File: config.mk
export PLATFORM = ihp-sg13g2
export DESIGN_NAME = ingress_pkt_router
export DESIGN_NICKNAME = d
export VERILOG_FILES = /design/src/rtl/router_pkg.sv /design/src/rtl/router_sync_fifo.sv /design/src/rtl/ingress_pkt_router.sv
export SDC_FILE = /design/constraint.sdc
export NUM_CORES = 1
export LEC_CHECK = 0
export BUFFER_PORTS_ARGS = -buffer_cell sg13g2_buf_1
export CORE_MARGIN = 18
export CORE_UTILIZATION = 60
export CTS_CLUSTER_DIAMETER = 60
export DETAILED_ROUTE_END_ITERATION = 8
export GPL_TIMING_DRIVEN = 0
export PLACE_DENSITY = 0.78
export REMOVE_ABC_BUFFERS = 1
export SLEW_MARGIN = 20
export SYNTH_ARGS = -nofsm -noshare
export SYNTH_HDL_FRONTEND = slang
export SYNTH_HIERARCHICAL = 1
export SYNTH_SLANG_ARGS = --single-unit
File: constraint.sdc
create_clock -name fast_clk -period 7.4 [get_ports fast_clk]
set_clock_uncertainty 0.15 [all_clocks]
set_input_delay 0.74 -clock fast_clk [delete_from_list [all_inputs] [get_ports fast_clk]]
set_output_delay 0.74 -clock fast_clk [all_outputs]
set_load 0.01 [all_outputs]
File: src/rtl/router_pkg.sv
// rtl/router_pkg.sv - shared types and constants for the ingress packet router
package router_pkg;

   localparam int DATA_W    = 8;
   localparam int NUM_PORTS = 4;
   localparam int PORT_W    = $clog2(NUM_PORTS);

   typedef enum logic [1:0] {
      SYNC = 2'd0,
      IDLE = 2'd1,
      FWD  = 2'd2,
      DROP = 2'd3
   } state_t;

   typedef struct packed {
      logic [PORT_W-1:0] port;
      logic              sop;
      logic              eop;
      logic [DATA_W-1:0] data;
   } fifo_entry_t;

endpackage

File: src/rtl/router_sync_fifo.sv
// rtl/router_sync_fifo.sv - single-clock FIFO with count/full/empty, generic entry type
module router_sync_fifo
   import router_pkg::*;
#(
   parameter int  DEPTH   = 16,
   parameter type entry_t = fifo_entry_t
) (
   input  logic                     clk,
   input  logic                     reset_b,
   input  logic                     push,
   input  entry_t                   push_entry,
   input  logic                     pop,
   output entry_t                   head,
   output logic [$clog2(DEPTH):0]   count,
   output logic                     full,
   output logic                     empty
);

   localparam int AW = $clog2(DEPTH);

   entry_t        mem [DEPTH];
   logic [AW:0]   wr_ptr;
   logic [AW:0]   rd_ptr;
   logic          do_push;
   logic          do_pop;

   // a push into a full FIFO is only taken when a pop frees the slot in the same cycle
   assign do_push = push && (!full || pop);
   assign do_pop  = pop && !empty;

   assign count = wr_ptr - rd_ptr;
   assign full  = (count == (AW+1)'(DEPTH));
   assign empty = (wr_ptr == rd_ptr);
   assign head  = mem[rd_ptr[AW-1:0]];

   // pointers carry one extra MSB so full and empty are distinguishable
   always_ff @(posedge clk or negedge reset_b) begin
      if (!reset_b) begin
         wr_ptr <= '0;
         rd_ptr <= '0;
      end else begin
         if (do_push) wr_ptr <= wr_ptr + 1'b1;
         if (do_pop)  rd_ptr <= rd_ptr + 1'b1;
      end
   end

   // storage array needs no reset; the read side is qualified by empty
   always_ff @(posedge clk) begin
      if (do_push) mem[wr_ptr[AW-1:0]] <= push_entry;
   end

endmodule

File: src/rtl/ingress_pkt_router.sv
// rtl/ingress_pkt_router.sv - address-match ingress router with byte FIFO; ROUTER_STATS_EN adds pkt_cnt/drop_cnt
module ingress_pkt_router
   import router_pkg::*;
#(
   parameter int FIFO_DEPTH = 16,
   parameter int DATA_W     = router_pkg::DATA_W
`ifdef ROUTER_STATS_EN
   ,parameter int CNT_W     = 16
`endif
) (
   input  logic              fast_clk,
   input  logic              reset_b,
   input  logic              data_valid,
   input  logic [DATA_W-1:0] data,
   output logic              data_stall,
   input  logic [DATA_W-1:0] addr_port_0,
   input  logic [DATA_W-1:0] addr_port_1,
   input  logic [DATA_W-1:0] addr_port_2,
   input  logic [DATA_W-1:0] addr_port_3,
   output logic              out_valid,
   input  logic              out_ready,
   output logic [DATA_W-1:0] out_data,
   output logic              out_sop,
   output logic              out_eop,
   output logic [1:0]        out_port
`ifdef ROUTER_STATS_EN
   ,output logic [CNT_W-1:0] pkt_cnt,
   output logic [CNT_W-1:0]  drop_cnt
`endif
);

   localparam int          AW       = $clog2(FIFO_DEPTH);
   localparam logic [AW:0] STALL_TH = (AW+1)'(FIFO_DEPTH - 2);

   state_t            state;
   logic [DATA_W-1:0] hold_data;
   logic              hold_sop;
   logic [1:0]        port_q;
   logic              eop_pending;

   logic              accept;
   logic              hit;
   logic [1:0]        hit_idx;
   logic              push;
   logic              push_fire;
   logic              pop;
   logic              eop_phase;
   logic              eop_pending_next;
   fifo_entry_t       push_entry;
   fifo_entry_t       head;
   logic [AW:0]       fifo_count;
   logic [AW:0]       count_next;
   logic              fifo_full;
   logic              fifo_empty;

   assign accept    = data_valid && !data_stall;
   assign pop       = out_valid && out_ready;
   assign push_fire = push && (!fifo_full || pop);
   assign eop_phase = (state == FWD) && (eop_pending || !data_valid);

   // address match with port 0 taking priority over 1, 2, 3
   always_comb begin
      hit     = 1'b1;
      hit_idx = 2'd0;
      if      (data == addr_port_0) hit_idx = 2'd0;
      else if (data == addr_port_1) hit_idx = 2'd1;
      else if (data == addr_port_2) hit_idx = 2'd2;
      else if (data == addr_port_3) hit_idx = 2'd3;
      else                          hit     = 1'b0;
   end

   // the held byte goes to the FIFO when its successor arrives, or with eop when the packet ends
   always_comb begin
      push       = 1'b0;
      push_entry = '{port: port_q, sop: hold_sop, eop: 1'b0, data: hold_data};
      if (eop_phase) begin
         push           = 1'b1;
         push_entry.eop = 1'b1;
      end else if (state == FWD && accept) begin
         push = 1'b1;
      end
   end

   assign count_next       = fifo_count + (AW+1)'(push_fire) - (AW+1)'(pop);
   assign eop_pending_next = eop_phase && !push_fire;

   // packet framing state machine with registered stall
   always_ff @(posedge fast_clk or negedge reset_b) begin
      if (!reset_b) begin
         state       <= SYNC;
         hold_data   <= '0;
         hold_sop    <= 1'b0;
         port_q      <= 2'd0;
         eop_pending <= 1'b0;
         data_stall  <= 1'b0;
      end else begin
         data_stall  <= (count_next >= STALL_TH) || eop_pending_next;
         eop_pending <= eop_pending_next;
         case (state)
            SYNC: if (!data_valid) state <= IDLE;
            IDLE: begin
               if (accept) begin
                  if (hit) begin
                     port_q    <= hit_idx;
                     hold_data <= data;
                     hold_sop  <= 1'b1;
                     state     <= FWD;
                  end else begin
                     state <= DROP;
                  end
               end
            end
            FWD: begin
               if (eop_phase) begin
                  if (push_fire) state <= IDLE;
               end else if (accept) begin
                  hold_data <= data;
                  hold_sop  <= 1'b0;
               end
            end
            DROP: if (!data_valid) state <= IDLE;
            default: state <= SYNC;
         endcase
      end
   end

   router_sync_fifo #(
      .DEPTH   (FIFO_DEPTH),
      .entry_t (fifo_entry_t)
   ) u_fifo (
      .clk        (fast_clk),
      .reset_b    (reset_b),
      .push       (push),
      .push_entry (push_entry),
      .pop        (pop),
      .head       (head),
      .count      (fifo_count),
      .full       (fifo_full),
      .empty      (fifo_empty)
   );

   assign out_valid = !fifo_empty;
   assign out_data  = fifo_empty ? '0    : head.data;
   assign out_sop   = fifo_empty ? 1'b0  : head.sop;
   assign out_eop   = fifo_empty ? 1'b0  : head.eop;
   assign out_port  = fifo_empty ? 2'd0  : head.port;

`ifdef ROUTER_STATS_EN
   // saturating counters: forwarded packets on eop push, dropped packets on entry to DROP
   always_ff @(posedge fast_clk or negedge reset_b) begin
      if (!reset_b) begin
         pkt_cnt  <= '0;
         drop_cnt <= '0;
      end else begin
         if (eop_phase && push_fire && pkt_cnt != '1)
            pkt_cnt <= pkt_cnt + 1'b1;
         if (state == IDLE && accept && !hit && drop_cnt != '1)
            drop_cnt <= drop_cnt + 1'b1;
      end
   end
`endif

endmodule
== Yosys cells after proc, flatten, opt, wreduce, memory -nomap -nowiden ==
Memories as Yosys holds them, arrays and structs flattened.
Index checks and enable logic that the tools add are counted.

* $add $sub $neg: 5
* Magnitude comparators: 1
* Equal/unequal tests: 16
* Mux-type cells: 33
* Reduce and logical (&&, ||, !) cells: 21

{| class="wikitable"
|+ Operators with widths
! kind !! number
|-
| 8-bit 2-to-1 mux || 5
|-
| 8-bit == test || 4
|-
| 2-bit 2-to-1 mux || 9
|-
| 1-bit 2-to-1 mux || 16
|-
| 8-bit case mux with 2 select lines || 1
|-
| 2-bit != test, second input constant || 7
|-
| 5-bit by 1-bit adder with 5-bit output, second input constant || 2
|-
| 1-bit logical AND || 7
|-
| 2-bit case mux with 3 select lines || 1
|-
| 5-bit by 1-bit adder with 5-bit output || 1
|-
| 5-bit == test || 1
|-
| 5-bit == test, second input constant || 1
|-
| 5-bit by 4-bit >= comparator with 1-bit output, second input constant || 1
|-
| 1-bit logical NOT || 5
|-
| 5-bit AND reduction || 1
|-
| 5-bit by 1-bit subtractor with 5-bit output || 1
|-
| 5-bit subtractor || 1
|-
| 2-bit == test, second input constant || 2
|-
| 4-bit AND reduction || 1
|-
| 1-bit logical OR || 3
|-
| 3-bit AND reduction || 1
|-
| 2-bit by 1-bit == test with 1-bit output, second input constant || 1
|-
| 2-bit logical NOT || 1
|-
| 1-bit case mux with 2 select lines || 1
|-
| other kinds (2) || 2
|}

* Bits in registers: 25
* Memory bits (writable): 192
* Input port bits: 44
* Output and inout bits: 14
* Word-level logic and storage cells: 85
* Memories: 1

{| class="wikitable"
|+ Memories
! memory !! depth !! bits a word !! rd ports !! clocked after Yosys merged registers in !! write ports !! RTL line !! RTL
|-
| u_fifo.mem || 16 || 12 || 1 || 0 || 1 || router_sync_fifo.sv:21 || <nowiki>entry_t mem [DEPTH];</nowiki>
|}

== Logic depth before layout (Yosys ltp) ==
Gate-level depths: netlist (run 1).

* Depth in word-level cells: 10
* Depth in mapped cells: 19
* Gate-level depth less buffers: 13

== Modules after synthesis ==
Netlist (run 1), hierarchy kept.

{| class="wikitable"
|+ By module, submodules not included
! module !! times used !! cells an instance !! area each (um^2) !! seq. area each (um^2)
|-
| router_sync_fifo || 1 || 654 || 17521.7 || 9895.7
|-
| ingress_pkt_router || 1 || 193 || 2832.1 || 734.8
|}

== Worst setup path before layout (run 1) ==
Ideal clock, no wire load.

* Path type: register to register
* Start point: register u_fifo.rd_ptr[3]
* End point: memory u_fifo/mem[15][10] (netlist name)
* Library setup time: 0.118 ns
* Arrival: 2.361 ns
* Data required time: 7.132 ns
* Slack: 4.771 ns
* Cell stages (with the launch flop): 19
* Buffers on the path: 7
* Period minus slack after synthesis: 2.629 ns
* Path through: dfrbpq_1 > buf_1 > inv_1 > buf_1 > or3_1 > buf_1 > a21o_1 > a21oi_1 > nand2b_1 > inv_1 > buf_1 > nor2b_1 > and4_1 > buf_4 > nor4_2 > nand3_1 > buf_4 > buf_16 > mux2_1

* Word-level cells in the longest chain between the ends: 7
* Elaborated cells between the ends (all ways): 10
* Those cells by class: add/sub: 1; eq/ne: 2; mux: 2; reduce/logical: 5

{| class="wikitable"
|+ Ends and longest elaborated chain
! what !! RTL line !! RTL
|-
| from (decl) || router_sync_fifo.sv:23 || <nowiki>logic [AW:0] rd_ptr;</nowiki>
|-
| from (signal assigned) || router_sync_fifo.sv:43 || <nowiki>if (do_pop) rd_ptr <= rd_ptr + 1'b1;</nowiki>
|-
| 5-bit == test || router_sync_fifo.sv:33 || <nowiki>assign empty = (wr_ptr == rd_ptr);</nowiki>
|-
| named net fifo_empty || ingress_pkt_router.sv:54 || <nowiki>logic fifo_empty;</nowiki>
|-
| 1-bit logical NOT || ingress_pkt_router.sv:142 || <nowiki>assign out_valid = !fifo_empty;</nowiki>
|-
| 1-bit logical AND || ingress_pkt_router.sv:57 || <nowiki>assign pop = out_valid && out_ready;</nowiki>
|-
| named net pop || ingress_pkt_router.sv:46 || <nowiki>logic pop;</nowiki>
|-
| 1-bit logical OR || router_sync_fifo.sv:28 || <nowiki>assign do_push = push && (!full || pop);</nowiki>
|-
| 1-bit logical AND || router_sync_fifo.sv:28 ||
|-
| 1-bit 2-to-1 mux || router_sync_fifo.sv:49 || <nowiki>if (do_push) mem[wr_ptr[AW-1:0]] <= push_entry;</nowiki>
|-
| 1-bit 2-to-1 mux (implied by the code) || router_sync_fifo.sv:49 ||
|-
| to (decl) || router_sync_fifo.sv:21 ||
|}

The timed path passes the listed nets, and every way through them passes these cells.

== Final worst setup path (run 1) ==
* Start point: register u_fifo.rd_ptr[0]
* End point: memory u_fifo/mem[10][2] (netlist name)

Same word-level chain as after synthesis.

==> impl_metrics.ini, run 1 <==
[outcome]
status = completed

[drt]
num_vias = 6982
viasPerCell = 6.10
wl_per_cell_microns = 32.7
drc = 0
first_pass_iters = 4
drt_iter0_drc = 342
routed_wirelength_microns = 37500
ant_nets = 0

[grt]
grt.total_usage = 0.103
overflow = 0
grt_max_degree = 9
grt_pass1_vias = 7725
grt_antenna_before_repair = 0
grt_pass1_wl_microns = 56700

[finish]
final_util = 0.698
diodes = 0
area_growth_pct = 14.4
regArea_sq_um = 10600
layout-drive-gt1-share = 0.0454
n_fill_cell = 1424
multi_input_area_sq_um = 8500
nNetsFinal = 1186

[synthesis]
seq_area_frac_synth = 0.522
syn_inst = 847
yosysTopAreaCellShare = 0.522
synth_warnings = 4
synth.distinct_cells = 37
synth-main-ff-cell = dfrbpq_1
synthTopCellsByArea = dfrbpq_1 (52%), mux2_1 (18%), mux4_1 (9.9%)
yosys_register_bits = 217
synth_top_cell_by_area = dfrbpq_1
syn_area_sq_um = 20400
syn_avg_cell_area_sq_um = 24.0
synthMostInstantiatedCell = dfrbpq_1
synth_commonest_cells = dfrbpq_1 (217), mux2_1 (201), mux4_1 (53), buf_1 (51), xor2_1 (36)

[setup_path]
start_kind = flop
crit_path_max_fanout = 8
critPathKind = reg -> reg
end_kind = flop
required_ps = 7430
worstPathArrival_ps = 4160

[floorplanning]
io_pins = 58
n_tap_cell = 0
die-area_sq_um = 48500
rows = 48
start_util = 0.610
core_sq_um = 33400
die_w_microns = 220
die_h_microns = 220

[timing]
layout_min_cycle_time_ps = 4140
slew-limit-headroom = 0.823
min_period_over_period = 0.559
slew_viol_final = 0
fmax_mhz = 242
timing_hold_violations_final = 0
rsz0062_at_grt = no
worst_slew_pin_slew_ps = 445
fin_setup_tns_ps = 0
drv_fanout = 0
setup_viol = 0

[cts]
cts_made_buffers = 33
cts_tree = built
cts_buffer_depth = 3
post_cts_resized = 0
hold_buffers = 0
cts.sinks = 217
clkTransAtPathRegs_ps = 30
cts_root_buf = buf_8
clkLatencyLatePin_ps = 300
h-tree-depth = 2
cts_setup_buffers = 0

[place]
numPortBuffers = 57
gp_congestion = 0.565
hpwlAfterDp_microns = 28000

[power_and_ir_drop]
cellPowerDensity_nw_per_um2 = 146
p_leak_nw = 780
ir_drop_mv = 2.82

[job]
cap_violations = 0

[hold_path]
min_path_type = reg -> reg
## worst max-delay path, cell delays in order (launching register included)
cell and delay, ps:
dfrbpq_1 180, buf_1 290, buf_1 340, nor2b_2 220, a221oi_1 110, o21ai_1 320, nand3_1 210, a21oi_1 240
buf_1 330, nand2b_1 170, inv_1 60, nor2_1 60, nand2_1 60, nor3_1 240, nor2_2 100, buf_1 150
nand3_1 140, buf_1 360, mux2_1 250
## registers in the layout, summed over array words and instances, names as in the netlist
name           flops
u_fifo/mem       192
eop_pending        1
hold_sop           1
u_fifo/rd_ptr      5
u_fifo/wr_ptr      5
port_q             2
data_stall         1
hold_data          8
state              2
## routing by layer
| metal | GRT usage | vias to the layer above | wire length (microns) |
|---|---|---|---|
| Metal5 | 0 | - | 0 |
| Metal4 | 0 | 0 | 356 |
| Metal3 | 0.179 | 82 | 18100 |
| Metal2 | 0.240 | 3225 | 19000 |
| Metal1 | - | 3675 | - |
## stage by stage
stage | instances | hold WS [ps] | power [mW] | cell area (sq um) | setup slack (ps)
after CTS | 1145 | 147 | 3.40 | 23300 | 3260
after floorplan | 937 | 114 | 2.35 | 20600 | 2930
after global placement | 994 | 130 | 2.54 | 21000 | 1100
after detailed placement | 1107 | 136 | 2.47 | 21800 | 3280
after global routing | 1145 | 150 | 3.50 | 23300 | 2930
final | 1145 | 144 | 3.40 | 23300 | 3260
## path summary, 6_finish.rpt
check	startpoint	end	slack (ps)	cells past startpoint
worst max register to register	u_fifo/rd_ptr[0]	u_fifo/mem[10][2]	3260	18
worst min register to register	u_fifo/wr_ptr[4]	u_fifo/wr_ptr[4]	140	1
worst min-delay path	u_fifo/wr_ptr[4]	u_fifo/wr_ptr[4]	140	1
min in group asynchronous	reset_b	u_fifo/rd_ptr[2]	620	2
max in group asynchronous	reset_b	state[0]	5900	4
worst max-delay path	u_fifo/rd_ptr[0]	u_fifo/mem[10][2]	3260	18
## layout make-up
type                    instances  area share
clock buffers                  34      0.0606
clock inverters                 4    0.000935
inverters                      16     0.00374
multi-input cells             512       0.365
flip-flops and latches        217       0.457
tie cells                     192      0.0599
repair buffers                170      0.0530
## where the power goes
| part | switching [mW] | internal, mW |
|---|---|---|
| Sequential | 0.0250 | 1.66 |
| Clock | 0.333 | 0.608 |
| Combinational | 0.345 | 0.430 |
## cells by family (layout without fill, tap and decap cells)
| kind of cell | after synthesis | after routing | synth area share |
|---|---|---|---|
| AOI/OAI and AO/OA | 48 | 48 | 0.0241 |
| xor gates and xnor gates | 49 | 49 | 0.0349 |
| buffers and inverters | 117 | 224 | 0.0595 |
| DFF | 217 | 217 | 0.522 |
| muxes | 254 | 254 | 0.278 |
| other | 1 | 192 | 0.000357 |
| and+or+nand+nor | 161 | 161 | 0.0803 |
## cell usage in the layout (no fill, tap or decap)
master and instances:
nor3_1 6, inv_1 20, buf_8 6, nor4_1 2, nand3_1 22, buf_16 28
nand2_2 4, nor4_2 9, and2_1 6, mux4_1 53, nand2_1 25, xor2_1 36
nor2b_2 2, or3_1 1, mux2_1 201, dfrbpq_1 217, nor2_2 2, or2_1 1
or4_1 1, nand2b_1 7, a221oi_1 1, buf_1 170, a22oi_1 6, nand3b_1 3
nand2b_2 1, tiehi 192, o21ai_1 15, nor2_1 9, a21o_1 11, and4_1 2
and3_1 3, nor2b_1 26, xnor2_1 13, nand4_1 29, a21oi_1 15
Note: power is estimated with default switching activity, not from simulation.
==> run 2: changes to the inputs <==
clock period = 3.97 ns   (was 7.4 ns; I/O delays follow)
==> run 2 against run 1 <==
  * Register-to-register slack lost 3000 ps
  * Worst setup slack lost 3000 ps
  * Maximum frequency grew 10%
  * Final area grew 0.11%
==> impl_metrics.ini, run 2 (same netlist as run 1, synthesis figures left out) <==
[outcome]
status = completed

[drt]
first_pass_iters = 5
wl_per_cell_microns = 32.7
viasPerCell = 6.11
drt_iter0_drc = 337
num_vias = 7011
drc = 0
routed_wirelength_microns = 37500
ant_nets = 0

[setup_path]
critPathKind = reg -> reg
start_kind = flop
end_kind = flop
cp_top_family = buffers and inverters
timing.critical_path.mode_cell = buf_1
required_ps = 4000
r2r_slack_ps = 220
slowest_stage = buf_1
slowest_delay_ps = 330
crit_buf_inv = 6
crit_chain = buf_1 -> buf_2 -> nor2b_2 -> a221oi_1 -> o21ai_1 -> nand3_1 -> a21oi_1 -> buf_2 -> nand2b_1 -> inv_1 -> nor2_1 -> nand2_1 -> nor3_1 -> nor2_2 -> buf_1 -> nand3_1 -> buf_1 -> mux2_1
worstPathArrival_ps = 3780
crit_path_max_fanout = 8

[floorplanning]
start_util = 0.610
rows = 48
core_sq_um = 33400
io_pins = 58
n_tap_cell = 0
die_w_microns = 220
die_h_microns = 220
die-area_sq_um = 48500

[timing]
worst_slew_pin_slew_ps = 453
fmax_mhz = 267
slew_viol_final = 0
slew-limit-headroom = 0.819
fin_setup_tns_ps = 0
timing_hold_violations_final = 0
setup_viol = 0
drv_fanout = 0
min_period_over_period = 0.945
layout_min_cycle_time_ps = 3750

[finish]
regArea_sq_um = 10600
area_growth_pct = 14.5
final_util = 0.699
diodes = 0
layout-drive-gt1-share = 0.0506
layout_common_cells = dfrbpq_1 (217), mux2_1 (201), tiehi (192)
nNetsFinal = 1188
n_fill_cell = 1428
largest_reg_flops = 192
multi_input_area_sq_um = 8500
layout_commonest_cell = dfrbpq_1

[job]
cap_violations = 0

[cts]
cts_buffer_depth = 3
clkLatencyLatePin_ps = 300
clkTransAtPathRegs_ps = 30
h-tree-depth = 2
cts.sinks = 217
cts_root_buf = buf_8
cts_tree = built
cts_made_buffers = 33

[grt]
overflow = 0
grt_pass1_vias = 7725
grt_antenna_before_repair = 0
grt.total_usage = 0.103
grt_pass1_wl_microns = 56700
grt_max_degree = 9

[hold_path]
min_path_type = reg -> reg

[place]
hpwlAfterDp_microns = 28000
numPortBuffers = 57
gp_congestion = 0.565

[power_and_ir_drop]
power.total_mw = 6.35
p_leak_nw = 778
cellPowerDensity_nw_per_um2 = 272
ir_drop_mv = 3.54
## run 2: layout make-up
type,count,share of cell area
clock buffer,34,0.0606
sequential,217,0.456
timing repair buffer,172,0.0540
multi-input combinational,512,0.365
tie,192,0.0598
inverter,16,0.00374
clock inverter,4,0.000934
## run 2: final timing paths
check                            startpoint  depth (start not counted)               end
min reg2reg                u_fifo/wr_ptr[4]                          1  u_fifo/wr_ptr[4]
min in group asynchronous           reset_b                          2  u_fifo/rd_ptr[2]
max reg2reg                u_fifo/rd_ptr[0]                         18  u_fifo/mem[8][2]
min                        u_fifo/wr_ptr[4]                          1  u_fifo/wr_ptr[4]
max in group asynchronous           reset_b                          4          state[0]
max                        u_fifo/rd_ptr[0]                         18  u_fifo/mem[8][2]
## run 2: repair_timing
action	in CTS	in global routing
resized for setup	4	2
hold buffers	0	0
setup endpoints to repair	115	189
pin swaps	0	1
setup buffers	0	2
## run 2: metal layers
metal   global-route usage  up-vias  share of wire  routed length [microns]
Metal5                   0        -              0                        0
Metal4                   0        0          0.018                      667
Metal3               0.179       99           0.48                    18100
Metal2               0.240     3225           0.50                    18700
Metal1                   -     3687              -                        -
## run 2: where the power goes
part	internal [mW]	switching, mW
Sequential	3.10	0.0461
Clock	1.13	0.618
Combinational	0.806	0.646
## run 2: stage by stage
stage,hold WS (ps),std cells,worst slack (ps),cell area (sq um)
2_1_floorplan,114,937,-499,20600
3_3_place_gp,130,994,-2330,21000
3_5_place_dp,136,1107,-147,21800
4_1_cts,147,1145,0.512,23300
5_1_grt,150,1147,-17.8,23300
6_report,147,1147,220,23300
==> run 3: changes to the inputs <==
ABC_AREA = 1   (was default)
==> run 3 against run 2 <==
  * Area after synthesis is 7.6% higher
  * Critical path type unchanged
  * Clock power grew 17%
  * Register-to-register slack is essentially flat
  * Non-clock buffer count is 53 higher
  * Combinational power is 33% higher
  * Via count rose by 56%
  * Critical path depth grew 6
  * Final cell count rose by 59%
  * Power rose by 13%
==> impl_metrics.ini, run 3 <==
[outcome]
status = completed

[finish]
layout-drive-gt1-share = 0.141
layout_commonest_cell = nand2_1
final_cells = 1822
diodes = 0
area_growth_pct = 16.3
nNetsFinal = 1856
largest_reg_flops = 192
layout_common_cells = nand2_1 (503), buf_1 (222), dfrbpq_1 (217)

[synthesis]
synth_warnings = 4
yosys_register_bits = 217
synthTopCellsByArea = dfrbpq_1 (49%), nand2_1 (17%), nand2_2 (8.8%)
syn_inst = 1460
synth-main-ff-cell = dfrbpq_1
yosysTopAreaCellShare = 0.485
synth_commonest_cells = nand2_1 (504), dfrbpq_1 (217), nand2_2 (177), nand3_1 (81), nand2b_1 (62)
seq_area_frac_synth = 0.485
synthMostInstantiatedCell = nand2_1
synth_top_cell_by_area = dfrbpq_1
syn_area_sq_um = 21900
synth.distinct_cells = 35
syn_avg_cell_area_sq_um = 15.0

[cts]
cts_made_buffers = 38
cts.sinks = 217
hold_buffers = 0
cts_tree = built
cts_buffer_depth = 3
h-tree-depth = 3
clkLatencyLatePin_ps = 290
cts_root_buf = buf_8
clkTransAtPathRegs_ps = 30

[grt]
grt_max_degree = 9
grt_antenna_before_repair = 0
overflow = 0
grt_pass1_vias = 10600
grt_pass1_wl_microns = 79500
grt.total_usage = 0.137

[timing]
layout_min_cycle_time_ps = 3750
slew_viol_final = 0
fin_setup_tns_ps = 0
drv_fanout = 0
setup_viol = 0
timing_hold_violations_final = 0
fmax_mhz = 267
min_period_over_period = 0.944
worst_slew_pin_slew_ps = 364
slew-limit-headroom = 0.855

[drt]
first_pass_iters = 5
drc = 0
num_vias = 10900
drt_iter0_drc = 833
routed_wirelength_microns = 53100
viasPerCell = 6.01
ant_nets = 0
wl_per_cell_microns = 29.2

[hold_path]
min_path_type = reg -> reg
hold_depth = 2
hp-start = u_fifo/mem[5][5]
min_to = u_fifo/mem[5][5]

[place]
placed_cells = 1765
hpwlAfterDp_microns = 41200
gp_congestion = 0.587
numPortBuffers = 57

[floorplanning]
die_w_microns = 227
io_pins = 58
die-area_sq_um = 51600
die_h_microns = 227
n_tap_cell = 0
core_sq_um = 36000
start_util = 0.608
rows = 50

[setup_path]
start_kind = flop
crit_path_max_fanout = 8
end_kind = flop
r2r_slack_ps = 220
required_ps = 3990
rr_worst_depth = 24
worstReg2RegEnd = u_fifo/mem[11][8]
critPathKind = reg -> reg
worstPathArrival_ps = 3760
cp-startpoint = u_fifo/rd_ptr[0]
rr_startpoint = u_fifo/rd_ptr[0]

[job]
cap_violations = 0

[power_and_ir_drop]
cellPowerDensity_nw_per_um2 = 282
p_leak_nw = 790
ir_drop_mv = 12.4
## run 3: cell count changes after synthesis, moves of 34 or more
cell and delta:
nand2_1 +479, mux2_1 -197, xor2_1 -34, mux4_1 -53, nand2b_1 +55, nand3_1 +59, nand2_2 +173
## run 3: worst max path at each step
stage                        end  slack (ps)  depth (start not counted)
3_3_place_gp         out_port[1]       -1070                         10
3_5_place_dp   u_fifo/mem[11][8]         180                         23
5_1_grt        u_fifo/mem[11][8]         -60                         24
4_1_cts        u_fifo/mem[11][8]         120                         23
2_1_floorplan   u_fifo/mem[4][1]        1100                         15
6_report       u_fifo/mem[11][8]         220                         24
## run 3: cell families (layout without fill, tap and decap cells)
kind of cell	count (synthesis)	after routing	synth area share
multiplexers	4	4	0.00331
other	1	192	0.000331
AND/OR/NAND/NOR	945	945	0.366
buffers and inverters	138	309	0.0639
flip-flops	217	217	0.485
XOR/XNOR	45	45	0.0298
AO/OA/AOI/OAI	110	110	0.0512
## run 3: area by class of cell
| class | instances | area (sq um) |
|---|---|---|
| flip-flops and latches | 217 | 10600 |
| multi-input cells | 1104 | 9870 |
| fillers | 1771 | 10500 |
| clock buffers | 41 | 1660 |
| tie cells | 192 | 1390 |
| clock inverters | 9 | 59.9 |
| repair buffers | 225 | 1640 |
| inverters | 34 | 216 |
## run 3: metal layers
| metal | vias to the layer above | routed length (microns) | global-route usage |
|---|---|---|---|
| Metal4 | 20 | 4600 | 0.00894 |
| Metal1 | 5307 | - | - |
| Metal5 | - | 265 | 0.00148 |
| Metal3 | 590 | 24200 | 0.222 |
| Metal2 | 5026 | 24000 | 0.328 |
## run 3: critical path, stage by stage, from the launching register on
cell and delay (ps):
dfrbpq_1 170, buf_1 200, buf_1 290, buf_1 290, nand2_2 120, a21oi_2 100
nand2_2 70, nand2_2 40, xnor2_1 160, nor2_2 80, nand2_1 50, inv_1 100
buf_1 250, nor2_1 160, inv_1 60, nand3_1 50, buf_1 130, buf_1 130
buf_1 170, nand3_1 140, buf_1 120, nor2b_1 150, buf_1 260, nand2_1 110
nand2_1 70
## run 3: power breakdown
group          internal [mW]  switching [mW]  total [mW]
Clock                   1.34           0.690        2.04
Sequential              3.12          0.0893        3.21
Combinational          0.570            1.36        1.93
## run 3: per-stage QoR
stage / total power, mW / instance area [sq um] / hold WS (ps) / utilization / setup WS [ps]
floorplan: 4.29 / 22100 / 119 / - / 1100
global placement: 4.92 / 22500 / 129 / 0.625 / -1070
detailed placement: 5.12 / 23700 / 132 / 0.658 / 181
CTS: 7.14 / 25400 / 140 / 0.706 / 124
global route: 7.47 / 25500 / 150 / 0.707 / -63.2
finish: 7.18 / 25500 / 141 / 0.707 / 224
## run 3: what timing repair did
item                                    CTS  global route
setup buffers                             0             7
endpoints found under the setup margin    0            92
gates resized for setup                   0             2
